`config.mk`:
```
export PLATFORM = ihp-sg13g2
export DESIGN_NAME = pipe_stall_ctrl
export DESIGN_NICKNAME = d
export VERILOG_FILES = /design/src/rtl/riscv_pipe_pkg.sv /design/src/rtl/pipe_lu_detect.sv /design/src/rtl/pipe_stall_ctrl.sv
export SDC_FILE = /design/constraint.sdc
export NUM_CORES = 1
export LEC_CHECK = 0
export BUFFER_PORTS_ARGS = -buffer_cell sg13g2_buf_1
export CAP_MARGIN = 20
export CORE_UTILIZATION = 45
export DETAILED_ROUTE_END_ITERATION = 10
export PLACE_DENSITY_LB_ADDON = 0.2
export SLEW_MARGIN = 20
export SYNTH_ARGS = -nofsm -noshare
export SYNTH_HDL_FRONTEND = slang
export SYNTH_HIERARCHICAL = 1
export SYNTH_SLANG_ARGS = --single-unit
```
`constraint.sdc`:
```
create_clock -name clk -period 3.9 [get_ports clk]
set_clock_uncertainty 0.15 [all_clocks]
set_input_delay 0.78 -clock clk [delete_from_list [all_inputs] [get_ports clk]]
set_output_delay 0.78 -clock clk [all_outputs]
set_load 0.05 [all_outputs]
```
`src/rtl/riscv_pipe_pkg.sv`:
```
// riscv_pipe_pkg: shared pipeline-control encodings and constants
package riscv_pipe_pkg;
  localparam int REG_AW = 5;
  localparam logic [REG_AW-1:0] X0 = '0;
  typedef enum logic [1:0] {ST_RUN = 2'd0, ST_LU = 2'd1, ST_MC = 2'd2} state_t;
endpackage

```
`src/rtl/pipe_lu_detect.sv`:
```
// pipe_lu_detect: load-use hazard compare between EX load and ID sources
module pipe_lu_detect
  import riscv_pipe_pkg::*;
(
  input  logic [REG_AW-1:0] id_rs1,
  input  logic [REG_AW-1:0] id_rs2,
  input  logic              id_use_rs1,
  input  logic              id_use_rs2,
  input  logic [REG_AW-1:0] ex_rd,
  input  logic              ex_mem_read,
  output logic              lu_hit
);
  assign lu_hit = ex_mem_read && ex_rd != X0 &&
                  ((id_use_rs1 && id_rs1 == ex_rd) || (id_use_rs2 && id_rs2 == ex_rd));
endmodule

```
`src/rtl/pipe_stall_ctrl.sv`:
```
// pipe_stall_ctrl: pipeline enable/flush sequencing for load-use, branch squash and multi-cycle EX
module pipe_stall_ctrl
  import riscv_pipe_pkg::*;
#(
  parameter int LU_STALL = 1,
  parameter int CNT_W    = 32
) (
  input  logic              clk,
  input  logic              rst,
  input  logic [REG_AW-1:0] id_rs1,
  input  logic [REG_AW-1:0] id_rs2,
  input  logic              id_use_rs1,
  input  logic              id_use_rs2,
  input  logic [REG_AW-1:0] ex_rd,
  input  logic              ex_mem_read,
  input  logic              ex_is_mc,
  input  logic              ex_br_taken,
  input  logic              mc_done,
  output logic              pc_en,
  output logic              ifid_en,
  output logic              idex_en,
  output logic              ifid_flush,
  output logic              idex_flush,
  output logic              exmem_flush,
  output logic              mc_start,
  output logic [CNT_W-1:0]  stall_cnt
);
  state_t     state;
  logic [1:0] lu_cnt;
  logic       lu_hit;
  pipe_lu_detect u_lu (
    .id_rs1     (id_rs1),
    .id_rs2     (id_rs2),
    .id_use_rs1 (id_use_rs1),
    .id_use_rs2 (id_use_rs2),
    .ex_rd      (ex_rd),
    .ex_mem_read(ex_mem_read),
    .lu_hit     (lu_hit)
  );
  always_comb begin
    pc_en       = 1'b1;
    ifid_en     = 1'b1;
    idex_en     = 1'b1;
    ifid_flush  = 1'b0;
    idex_flush  = 1'b0;
    exmem_flush = 1'b0;
    mc_start    = 1'b0;
    if (rst) begin
      {pc_en, ifid_en, idex_en} = 3'b000;
      {ifid_flush, idex_flush, exmem_flush} = 3'b111;
    end else if (state == ST_MC) begin
      if (!mc_done) begin
        {pc_en, ifid_en, idex_en} = 3'b000;
        exmem_flush = 1'b1;
      end
    end else if (state == ST_LU) begin
      {pc_en, ifid_en} = 2'b00;
      idex_flush = 1'b1;
    end else if (state == ST_RUN) begin
      if (ex_br_taken) begin
        {ifid_flush, idex_flush} = 2'b11;
      end else if (ex_is_mc) begin
        {pc_en, ifid_en, idex_en} = 3'b000;
        exmem_flush = 1'b1;
        mc_start = 1'b1;
      end else if (lu_hit) begin
        {pc_en, ifid_en} = 2'b00;
        idex_flush = 1'b1;
      end
    end
  end
  // lu_cnt holds the bubbles still owed including the current LU cycle
  always_ff @(posedge clk or posedge rst) begin
    if (rst) begin
      state     <= ST_RUN;
      lu_cnt    <= '0;
      stall_cnt <= '0;
    end else begin
      if (!pc_en) stall_cnt <= stall_cnt + 1'b1;
      case (state)
        ST_RUN: begin
          if (!ex_br_taken && ex_is_mc) state <= ST_MC;
          else if (!ex_br_taken && lu_hit && LU_STALL > 1) begin
            lu_cnt <= 2'(LU_STALL - 1);
            state  <= ST_LU;
          end
        end
        ST_LU: begin
          lu_cnt <= lu_cnt - 1'b1;
          if (lu_cnt == 2'd1) state <= ST_RUN;
        end
        ST_MC: if (mc_done) state <= ST_RUN;
        default: state <= ST_RUN;
      endcase
    end
  end
endmodule

```
-- After elaboration in Yosys (flattened, before gate mapping)
Cells that the tools add are included.
- add/subtract/negate cells: 2
- eq/ne operators: 8
- muxes and demuxes: 39
- reduce and logical (&&, ||, !) cells: 10
- operators with widths (cell ; number):
    $mux W1 ; 35
    $add A32 B1 Y32 const B ; 1
    $eq A5 B5 Y1 ; 2
    $mux W2 ; 3
    $pmux W2 S3 ; 1
    $logic_and A1 B1 Y1 ; 5
    $reduce_bool A5 Y1 ; 1
    $eq A2 B1 Y1 const B ; 2
    $ne A2 B1 Y1 const B ; 2
    $reduce_and A3 Y1 ; 1
    $eq A2 B2 Y1 const B ; 1
    $logic_not A2 Y1 ; 1
    $ne A2 B2 Y1 const B ; 1
    $sub A2 B1 Y2 const B ; 1
    $logic_not A1 Y1 ; 1
    $logic_or A1 B1 Y1 ; 1
- bits in registers: 36
- input bits: 23
- word-level logic and storage cells: 62

-- Longest topological paths before layout
Gate-level depths: netlist (run 1).
- word-level depth: 11
- depth in mapped cells: 10
- mapped depth without buffers: 9

-- By module
The synthesis (run 1) kept the hierarchy.
- by module, submodules not included (module ; instances ; cells each ; area an instance (um^2)):
    pipe_stall_ctrl ; 1 ; 133 ; 2707.0
    pipe_lu_detect ; 1 ; 17 ; 239.5

-- Worst setup path after synthesis (run 1)
No wires, ideal clock.
- path kind: input port to output port
- from: in rst
- to: out idex_en
- arrival: 2168 ps
- path slack: 802 ps
- stages on the path: 3
- cell sequence: inv_1 -> nand2_1 -> inv_1
- cells in the longest elaborated chain, start to end: 1
- RTL lines (what ; line ; text):
    start, declared ; pipe_stall_ctrl.sv:9 ; input logic rst,
    $mux W1 ; pipe_stall_ctrl.sv:48 ; if (rst) begin
    end, declared ; pipe_stall_ctrl.sv:21 ; output logic idex_en,
No other way between the ends.

-- Worst setup path in the final report (run 1)
- from: in ex_rd[2]
- to: out pc_en
- cells in the longest elaborated chain, start to end: 11
- elaborated cells on any way between the ends: 15
- classes of those cells: 2 x eq/ne; 7 x mux; 6 x reduce/logical
- RTL lines (what ; line ; text):
    start, declared ; pipe_stall_ctrl.sv:14 ; input logic [REG_AW-1:0] ex_rd,
    $eq A5 B5 Y1 ; pipe_lu_detect.sv:14 ; ((id_use_rs1 && id_rs1 == ex_rd) || (id_use_rs2 && id_rs2 == ex_rd));
    $logic_and A1 B1 Y1 ; pipe_lu_detect.sv:14 ;
    $logic_or A1 B1 Y1 ; pipe_lu_detect.sv:14 ;
    $logic_and A1 B1 Y1 * ; pipe_lu_detect.sv:13 ; assign lu_hit = ex_mem_read && ex_rd != X0 &&
    via lu_hit ; pipe_stall_ctrl.sv:30 ; logic lu_hit;
    $mux W1 * ; pipe_stall_ctrl.sv:66 ; end else if (lu_hit) begin
    $mux W1 * ; pipe_stall_ctrl.sv:62 ; end else if (ex_is_mc) begin
    $mux W1 * ; pipe_stall_ctrl.sv:60 ; if (ex_br_taken) begin
    $mux W1 * ; pipe_stall_ctrl.sv:59 ; end else if (state == ST_RUN) begin
    $mux W1 * ; pipe_stall_ctrl.sv:56 ; end else if (state == ST_LU) begin
    $mux W1 * ; pipe_stall_ctrl.sv:51 ; end else if (state == ST_MC) begin
    $mux W1 * ; pipe_stall_ctrl.sv:48 ;
    end, declared ; pipe_stall_ctrl.sv:19 ; output logic pc_en,
Mark *: on every way through the listed nets, which the timed path passes. The rest lies on a longest branch.

==> results of run 1 <==
sequential cells by signal (all words and copies together) (netlist names):
register / count
stall_cnt: 32
state: 1
per-layer routing:
| metal | routed length (um) | vias up | part of all wire, % | track usage, % |
|---|---|---|---|---|
| Metal5 | 0 | - | 0 | 0 |
| Metal4 | 47 | 0 | 0.83 | 0 |
| Metal3 | 2530 | 12 | 45 | 9.45 |
| Metal2 | 3060 | 560 | 54 | 15.9 |
| Metal1 | - | 701 | - | - |
cell type report:
cell class                 count  area share, %
multi-input combinational    107           35.3
clock inverter                 7           1.06
clock buffer                   9           3.63
sequential                    33           45.0
timing repair buffer          69           13.9
inverter                       7           1.06
worst max-delay path by stage:
stage | start | end | slack, ps | depth (start not counted)
global placement | ex_rd[2] | ifid_en | 1190 | 7
detailed placement | ex_rd[2] | pc_en | 1160 | 7
CTS | ex_rd[2] | pc_en | 1150 | 7
global route | ex_rd[2] | pc_en | 1040 | 7
finish | ex_rd[2] | pc_en | 1170 | 7
floorplan | rst | idex_en | 800 | 3
power groups by stage:
stage,registers (W),clock network [W],logic (W)
6_report,0.000552,0.000171,0.000171
5_1_grt,0.000558,0.000191,0.000181
4_1_cts,0.000552,0.000176,0.000174
3_5_place_dp,0.000558,0,0.000173
3_3_place_gp,0.000553,0,0.000170
2_1_floorplan,0.000620,0,0.0000560
layout by cell type (no fill, tap or decap), drive strengths merged:
cell / netlist / routed
nor3: 4 / 4
or4: 1 / 1
buf: 3 / 78
nand4: 8 / 8
and4: 1 / 1
xnor2: 27 / 27
inv: 7 / 14
and3: 3 / 3
nor4: 4 / 4
o21ai: 2 / 2
a21oi: 1 / 1
xor2: 15 / 15
nor2b: 1 / 1
or2: 2 / 2
dfrbpq: 33 / 33
and2: 3 / 3
a221oi: 1 / 1
nor2: 5 / 5
a22oi: 1 / 1
nand3: 16 / 16
or3: 2 / 2
nand2: 9 / 9
a21o: 1 / 1
worst max-delay path, cell delays in order:
cell,delay (ps)
buf_1,90
or4_1,220
o21ai_1,90
a21oi_1,60
or2_1,110
a221oi_1,190
buf_1,260
kinds of logic after synthesis:
kind of cell              synth area share, %
and+or+nand+nor                          20.2
xor gates and xnor gates                 20.7
DFF                                      54.9
buffers and inverters                    2.03
AOI/OAI and AO/OA                        2.22
through the flow:
step	power, W	util, %	setup slack, ps
floorplan	0.000676	-	802
global placement	0.000723	53.5	1190
detailed placement	0.000731	53.5	1160
CTS	0.000902	56.2	1150
global route	0.000931	56.2	1040
finish	0.000894	56.2	1170
==> qor.txt, run 1 <==
Status = completed
Final nets = 250
Synth top cells by count = dfrbpq_1, xnor2_1, nand3_1
Starting Density = 46.0%
Mapped Avg Cell Area = 19.6 um2
Reg2Reg Launch Point = stall_cnt[2]
Hold Path Sink = stall_cnt[31]
Post-CTS Setup Bufs = 0
Ys Warns = 4
# Taps = 0
Area growth from synthesis to layout = 22.0%
Fillers = 365
Synth area leaders = dfrbpq_1, xnor2_1, xor2_1
Sequential Area = 1620 um2
Net switching power of the design = 0.000239 W
Seq/Total Area, Yosys = 54.9%
Multi-input gate area = 1270 um2
HPWL reported at the end of detailed placement = 4680 um
Setup crit end kind = primary output
Mapped Area = 2950 um2
Part of the power in the clock network = 19.1%
Synth Flop Type = dfrbpq_1
TritonCTS clock tree = built
Final Wtd Congestion = 0.565
Design Area, Final = 3590 um2
Pleak = 189 nW
Non-Filler Instances = 232
H-Tree Depth = 3
DRC Markers = 0
Distinct cells, synth = 25
Synth area leader = dfrbpq_1
Final setup TNS = 0 ps
Maximum VDD drop = 1.48 mV
Post-CTS sizing = 0
Worst setup path category = in2out
Post-synth net total = 173
CTS clk-pin slew, worst paths = 40 ps
Hold path depth = 1
Reg2Reg Depth = 5
Site Rows = 21
Int Power = 0.000654 W
Critical Path Start Type = input pin
Comb pwr share = 19.1%
Largest net degree at the start of global routing = 9
DRT antenna net count = 0
Initial antenna violation count = 0
Drt initial violations = 62
Post-route minimum period = 2730 ps
Ratio of final minimum period to clock period = 70.1%
Die width = 116 um
CTS Hold Bufs = 0
Slew @ Worst Pin = 405 ps
TritonCTS Buffers = 9
Reg2reg setup slack = 2220 ps
Num Clock Sinks = 33
Cell Pwr Density = 249 nW/um2
Sw Share = 26.8%
RSZ-0062 raised after global routing = no
WP data arrival = 1800 ps
Vias = 1273
Placed cells = 216
Syn Inst Count = 150
WL per Instance = 24.3 um
First-pass GRT wire length = 9060 um
Max-slew headroom = 83.8%
I/O pins = 62
Max-fanout violation count = 0
Worst-case clock buffer depth = 2
Hold path start = stall_cnt[31]
First-pass iteration count of the detailed router = 4
Achievable Freq = 366 MHz
Flop pwr share = 61.7%
Final hold viol count = 0
Clock latency on the worst-skew pair = 220 ps
Dpl cell area = 3430 um2
Slew Viols, Final = 0
Port Buf Inserts = 61
Most common cell in the netlist = dfrbpq_1
Worst hold path class = reg2reg
Flops & latches, synth = 33
CP required = 2970 ps
Final hold slack = 136 ps
Total track usage = 6.14%
CTS Root Cell = buf_4
DIE AREA = 13400 um2
Core Area = 6400 um2
ANT cells = 0
Layout cell share with drive strength beyond 1 = 5.60%
Worst R2R End = stall_cnt[29]
Crit-path max FO = 3
Via-per-instance ratio = 5.49
Die height = 116 um
Post-synth top area share = 54.9%
Vias in the first global route = 1377
Endpoints failing setup = 0
Grt ovf = 0
Drt total wl = 5640 um
Max cap viols = 0
(Power assumes the default switching activity.)
==> inputs of run 2 (changes only) <==
==> constraint.sdc (replaced) <==
create_clock -name clk -period 2.4 [get_ports clk]
set_clock_uncertainty 0.15 [all_clocks]
set_input_delay 0.48 -clock clk [delete_from_list [all_inputs] [get_ports clk]]
set_output_delay 0.48 -clock clk [all_outputs]
set_load 0.05 [all_outputs]
==> run 2 against run 1 <==
  * Sequential power increased by 63%
  * Utilization increased by 0.77 points
  * Via count up 1.9%
  * Hold slack got worse by 6.7 ps
  * Non-clock buffer count grew 1
  * Power increased by 63%
  * Sequential cell count did not move
  * Largest cell class unchanged
  * Largest power group unchanged
  * Highest routed layer unchanged
==> qor.txt, run 2 (synthesized netlist as in run 1, its figures left out) <==
Die width = 116 um
Final worst setup slack = 138 ps
ANT cells = 0
Worst setup path category = in2out
Total track usage = 6.23%
CTS Hold Bufs = 0
Reg2reg setup slack = 730 ps
WL per Instance = 24.6 um
Max-slew headroom = 87.7%
Ratio of final minimum period to clock period = 94.2%
Endpoints failing setup = 0
Max cap viols = 0
Pleak = 190 nW
Drt initial violations = 71
Layout cell share with drive strength beyond 1 = 8.15%
CP required = 1770 ps
Num Clock Sinks = 33
Commonest non-fill, non-tap cell in the layout = buf_1
Worst hold path class = reg2reg
CTS Root Cell = buf_4
Final nets = 251
Critical Path Start Type = input pin
RSZ-0062 raised after global routing = no
Via-per-instance ratio = 5.57
Post-route minimum period = 2260 ps
Most frequent cells in the layout = buf_1, dfrbpq_1, xnor2_1
Crit-path max FO = 7
Final Wtd Congestion = 0.555
Non-Filler Instances = 233
Slew @ Worst Pin = 308 ps
TritonCTS clock tree = built
Achievable Freq = 442 MHz
Area growth from synthesis to layout = 23.6%
Dpl cell area = 3470 um2
H-Tree Depth = 3
Cell Pwr Density = 400 nW/um2
Initial antenna violation count = 0
Core Area = 6400 um2
Design Area, Final = 3640 um2
Max-fanout violation count = 0
Setup crit end kind = primary output
First-pass GRT wire length = 9160 um
I/O pins = 62
Vias = 1297
Placed cells = 217
TritonCTS Buffers = 9
Maximum VDD drop = 2.07 mV
Port Buf Inserts = 61
Final hold slack = 130 ps
DRT antenna net count = 0
Drt total wl = 5730 um
Status = completed
HPWL reported at the end of detailed placement = 4730 um
Final setup TNS = 0 ps
Starting Density = 46.0%
WP data arrival = 1630 ps
First-pass iteration count of the detailed router = 4
Fillers = 344
Slew Viols, Final = 0
Vias in the first global route = 1378
# Taps = 0
Final hold viol count = 0
Worst-case clock buffer depth = 2
DIE AREA = 13400 um2
Largest regs = stall_cnt: 32 flops, state: 1 flops
CTS clk-pin slew, worst paths = 40 ps
Biggest register = stall_cnt
Clock latency on the worst-skew pair = 220 ps
Grt ovf = 0
Post-CTS sizing = 0
DRC Markers = 0
Post-CTS Setup Bufs = 0
Die height = 116 um
Placement Setup Slack = 79.5 ps
Largest net degree at the start of global routing = 9
Max FFs per register = 32
Site Rows = 21
==> run 2: cell type report <==
class	instances	area, um2	area share [%]
Inverter	7	39.9	1.10
Clock inverter	7	38.1	1.05
Multi-Input combinational cell	107	1270	35.0
Timing Repair Buffer	70	544	14.9
Clock buffer	9	131	3.59
Sequential cell	33	1620	44.4
==> run 2: layer usage <==
layer / vias to the layer above / routed length [um] / GRT usage (%) / share of wire (%)
Metal4: 0 / 194 / 0.597 / 3.4
Metal5: - / 0 / 0 / 0
Metal1: 704 / - / - / -
Metal2: 575 / 3170 / 16.2 / 55
Metal3: 18 / 2360 / 9.16 / 41
==> run 2: power breakdown <==
| part | switching (W) | total [W] | internal, W |
|---|---|---|---|
| clock | 0.000131 | 0.000277 | 0.000146 |
| sequential | 0.0000575 | 0.000897 | 0.000840 |
| combinational | 0.000201 | 0.000284 | 0.0000830 |
==> run 2: final timing paths <==
| path | startpoint | endpoint | cells past startpoint |
|---|---|---|---|
| setup / recovery | ex_rd[4] | pc_en | 9 |
| hold / removal | stall_cnt[31] | stall_cnt[31] | 1 |
| setup reg to reg | stall_cnt[2] | stall_cnt[31] | 6 |
| hold reg to reg | stall_cnt[31] | stall_cnt[31] | 1 |
| max in group asynchronous | rst | stall_cnt[30] | 5 |
| min in group asynchronous | rst | stall_cnt[0] | 2 |
==> run 2: critical path, stage by stage <==
cell and delay, ps:
buf_1 100, xor2_1 150, nor4_2 80, nand3_1 60, a21oi_1 90, or2_1 120
a221oi_1 240, buf_2 200, buf_8 110
==> run 2: metrics by stage <==
| step | power (W) | util, % |
|---|---|---|
| floorplan | 0.00110 | - |
| global placement | 0.00118 | 54.3 |
| detailed placement | 0.00119 | 54.3 |
| CTS | 0.00147 | 56.9 |
| global route | 0.00152 | 56.9 |
| finish | 0.00146 | 56.9 |
==> inputs of run 3 (changes only) <==
--- a/config.mk
+++ b/config.mk
@@ -5,6 +5,7 @@
 export SDC_FILE = /design/constraint.sdc
 export NUM_CORES = 1
 export LEC_CHECK = 0
+export ABC_AREA = 1
 export BUFFER_PORTS_ARGS = -buffer_cell sg13g2_buf_1
 export CAP_MARGIN = 20
 export CORE_UTILIZATION = 45
==> run 3 against run 2 <==
  * Synthesized cell count up 25%
  * Clock power rose by 2%
  * Final area grew 1.2%
  * Area after synthesis is 3.7% higher
  * Register-to-register slack improved by 130 ps
  * Largest cell class unchanged
  * Setup slack improved by 63 ps
  * Hold slack better by 17 ps
  * Non-clock buffer count fell by 5
  * Critical path depth did not move
==> qor.txt, run 3 <==
Mapped Area = 3060 um2
Final Total Pwr = 0.00148 W
Fillers = 374
Drt total wl = 5670 um
Worst-case clock buffer depth = 2
Port Buf Inserts = 61
Grt ovf = 0
Vias = 1361
Site Rows = 21
Post-CTS Setup Bufs = 0
Metal2 wire length = 2820 um
Achievable Freq = 455 MHz
Multi-input gate area = 1270 um2
First-pass iteration count of the detailed router = 4
Cell Pwr Density = 402 nW/um2
WL per Instance = 21.1 um
Largest regs = stall_cnt: 32 flops, state: 1 flops
Sequential Area = 1620 um2
Final hold viol count = 0
WL Metal3 = 2750 um
Metal4 WL = 100 um
Via-per-instance ratio = 5.08
Crit-path max FO = 6
Synth area leaders = dfrbpq_1, xnor2_1, nand2_1
Biggest register = stall_cnt
Synth top cells by count = dfrbpq_1, inv_1, nand2_1
Setup crit end kind = primary output
Ys Warns = 4
H-Tree Depth = 3
Vias in the first global route = 1512
Final nets = 286
Worst setup path category = in2out
Critical Path Start Type = input pin
Max-slew headroom = 89.5%
Slew @ Worst Pin = 263 ps
Synth area leader = dfrbpq_1
Ratio of final minimum period to clock period = 91.6%
Layout cell share with drive strength beyond 1 = 9.70%
Area growth from synthesis to layout = 20.7%
Final setup TNS = 0 ps
Post-route minimum period = 2200 ps
Seq/Total Area, Yosys = 52.9%
DRT antenna net count = 0
Total track usage = 6.10%
Pleak = 191 nW
ANT cells = 0
Design Area, Final = 3690 um2
Starting Density = 46.9%
Post-synth top area share = 52.9%
Core Area = 6520 um2
I/O pins = 62
Die height = 117 um
DRC Markers = 0
Syn Inst Count = 188
CTS Root Cell = buf_4
Max-fanout violation count = 0
CTS clk-pin slew, worst paths = 40 ps
Final Wtd Congestion = 0.584
Endpoints failing setup = 0
WP data arrival = 1570 ps
First-pass GRT wire length = 9180 um
Max cap viols = 0
Most frequent cells in the layout = buf_1, inv_1, dfrbpq_1
Max FFs per register = 32
Flops & latches, synth = 33
HPWL reported at the end of detailed placement = 4610 um
Mapped Avg Cell Area = 16.3 um2
Dpl cell area = 3520 um2
Initial antenna violation count = 0
Maximum VDD drop = 6.99 mV
Slew Viols, Final = 0
Die width = 117 um
CTS Hold Bufs = 0
DIE AREA = 13800 um2
TritonCTS clock tree = built
Worst hold path class = reg2reg
Commonest non-fill, non-tap cell in the layout = buf_1
Clock latency on the worst-skew pair = 220 ps
# Taps = 0
Most common cell in the netlist = dfrbpq_1
Distinct cells, synth = 21
Num Clock Sinks = 33
RSZ-0062 raised after global routing = no
Status = completed
Drt initial violations = 48
Post-CTS sizing = 0
CP required = 1770 ps
TritonCTS Buffers = 9
Post-synth net total = 211
Synth Flop Type = dfrbpq_1
Largest net degree at the start of global routing = 9
## run 3: logic make-up after synthesis
group	Yosys count	share of synthesized area, %
XOR/XNOR	26	12.4
AND/OR/NAND/NOR	82	24.2
buffers and inverters	30	5.52
AO/OA/AOI/OAI	17	5.05
flip-flops	33	52.9
## run 3: path summary, 6_finish.rpt
kind	slack (ps)	start	endpoint	cells after the start
min reg2reg	150	stall_cnt[22]	stall_cnt[22]	1
max	200	ex_rd[1]	ifid_en	9
max in group asynchronous	1300	rst	stall_cnt[9]	3
min in group asynchronous	500	rst	stall_cnt[21]	2
max reg2reg	860	stall_cnt[0]	stall_cnt[31]	9
min	150	stall_cnt[22]	stall_cnt[22]	1
## run 3: worst max-delay path: stages
cell	delay [ps]
buf_1	80
nor4_1	190
nand2b_1	90
nand2_1	40
a21oi_1	40
nand2_1	50
nand3_1	240
inv_2	130
buf_1	230
## run 3: final cells by class
type                            count  share of cell area, %
Clock inverter                      7                   1.03
Inverter                           29                   4.38
Clock buffer                        9                   3.54
Timing Repair Buffer               65                   12.8
Sequential cell                    33                   43.8
Multi-Input combinational cell    125                   34.4
## run 3: layer usage
metal   up-vias  share of wire (%)  global-route usage [%]
Metal5        -                  0                       0
Metal4        0                1.8                       0
Metal3       16                 49                    10.6
Metal2      570                 50                    14.3
Metal1      775                  -                       -
## run 3: stage by stage
stage	cells	utilization (%)	hold slack [ps]	setup slack, ps
after floorplan	188	-	173	331
after global placement	252	54.0	130	227
after detailed placement	252	54.0	134	185
after CTS	268	56.6	148	185
after global routing	268	56.6	162	24.6
final	268	56.6	147	201
## run 3: power by group
part	total [W]	switching (W)	internal (W)
clock	0.000283	0.000137	0.000146
combinational	0.000310	0.000227	0.0000836
sequential	0.000891	0.0000506	0.000841
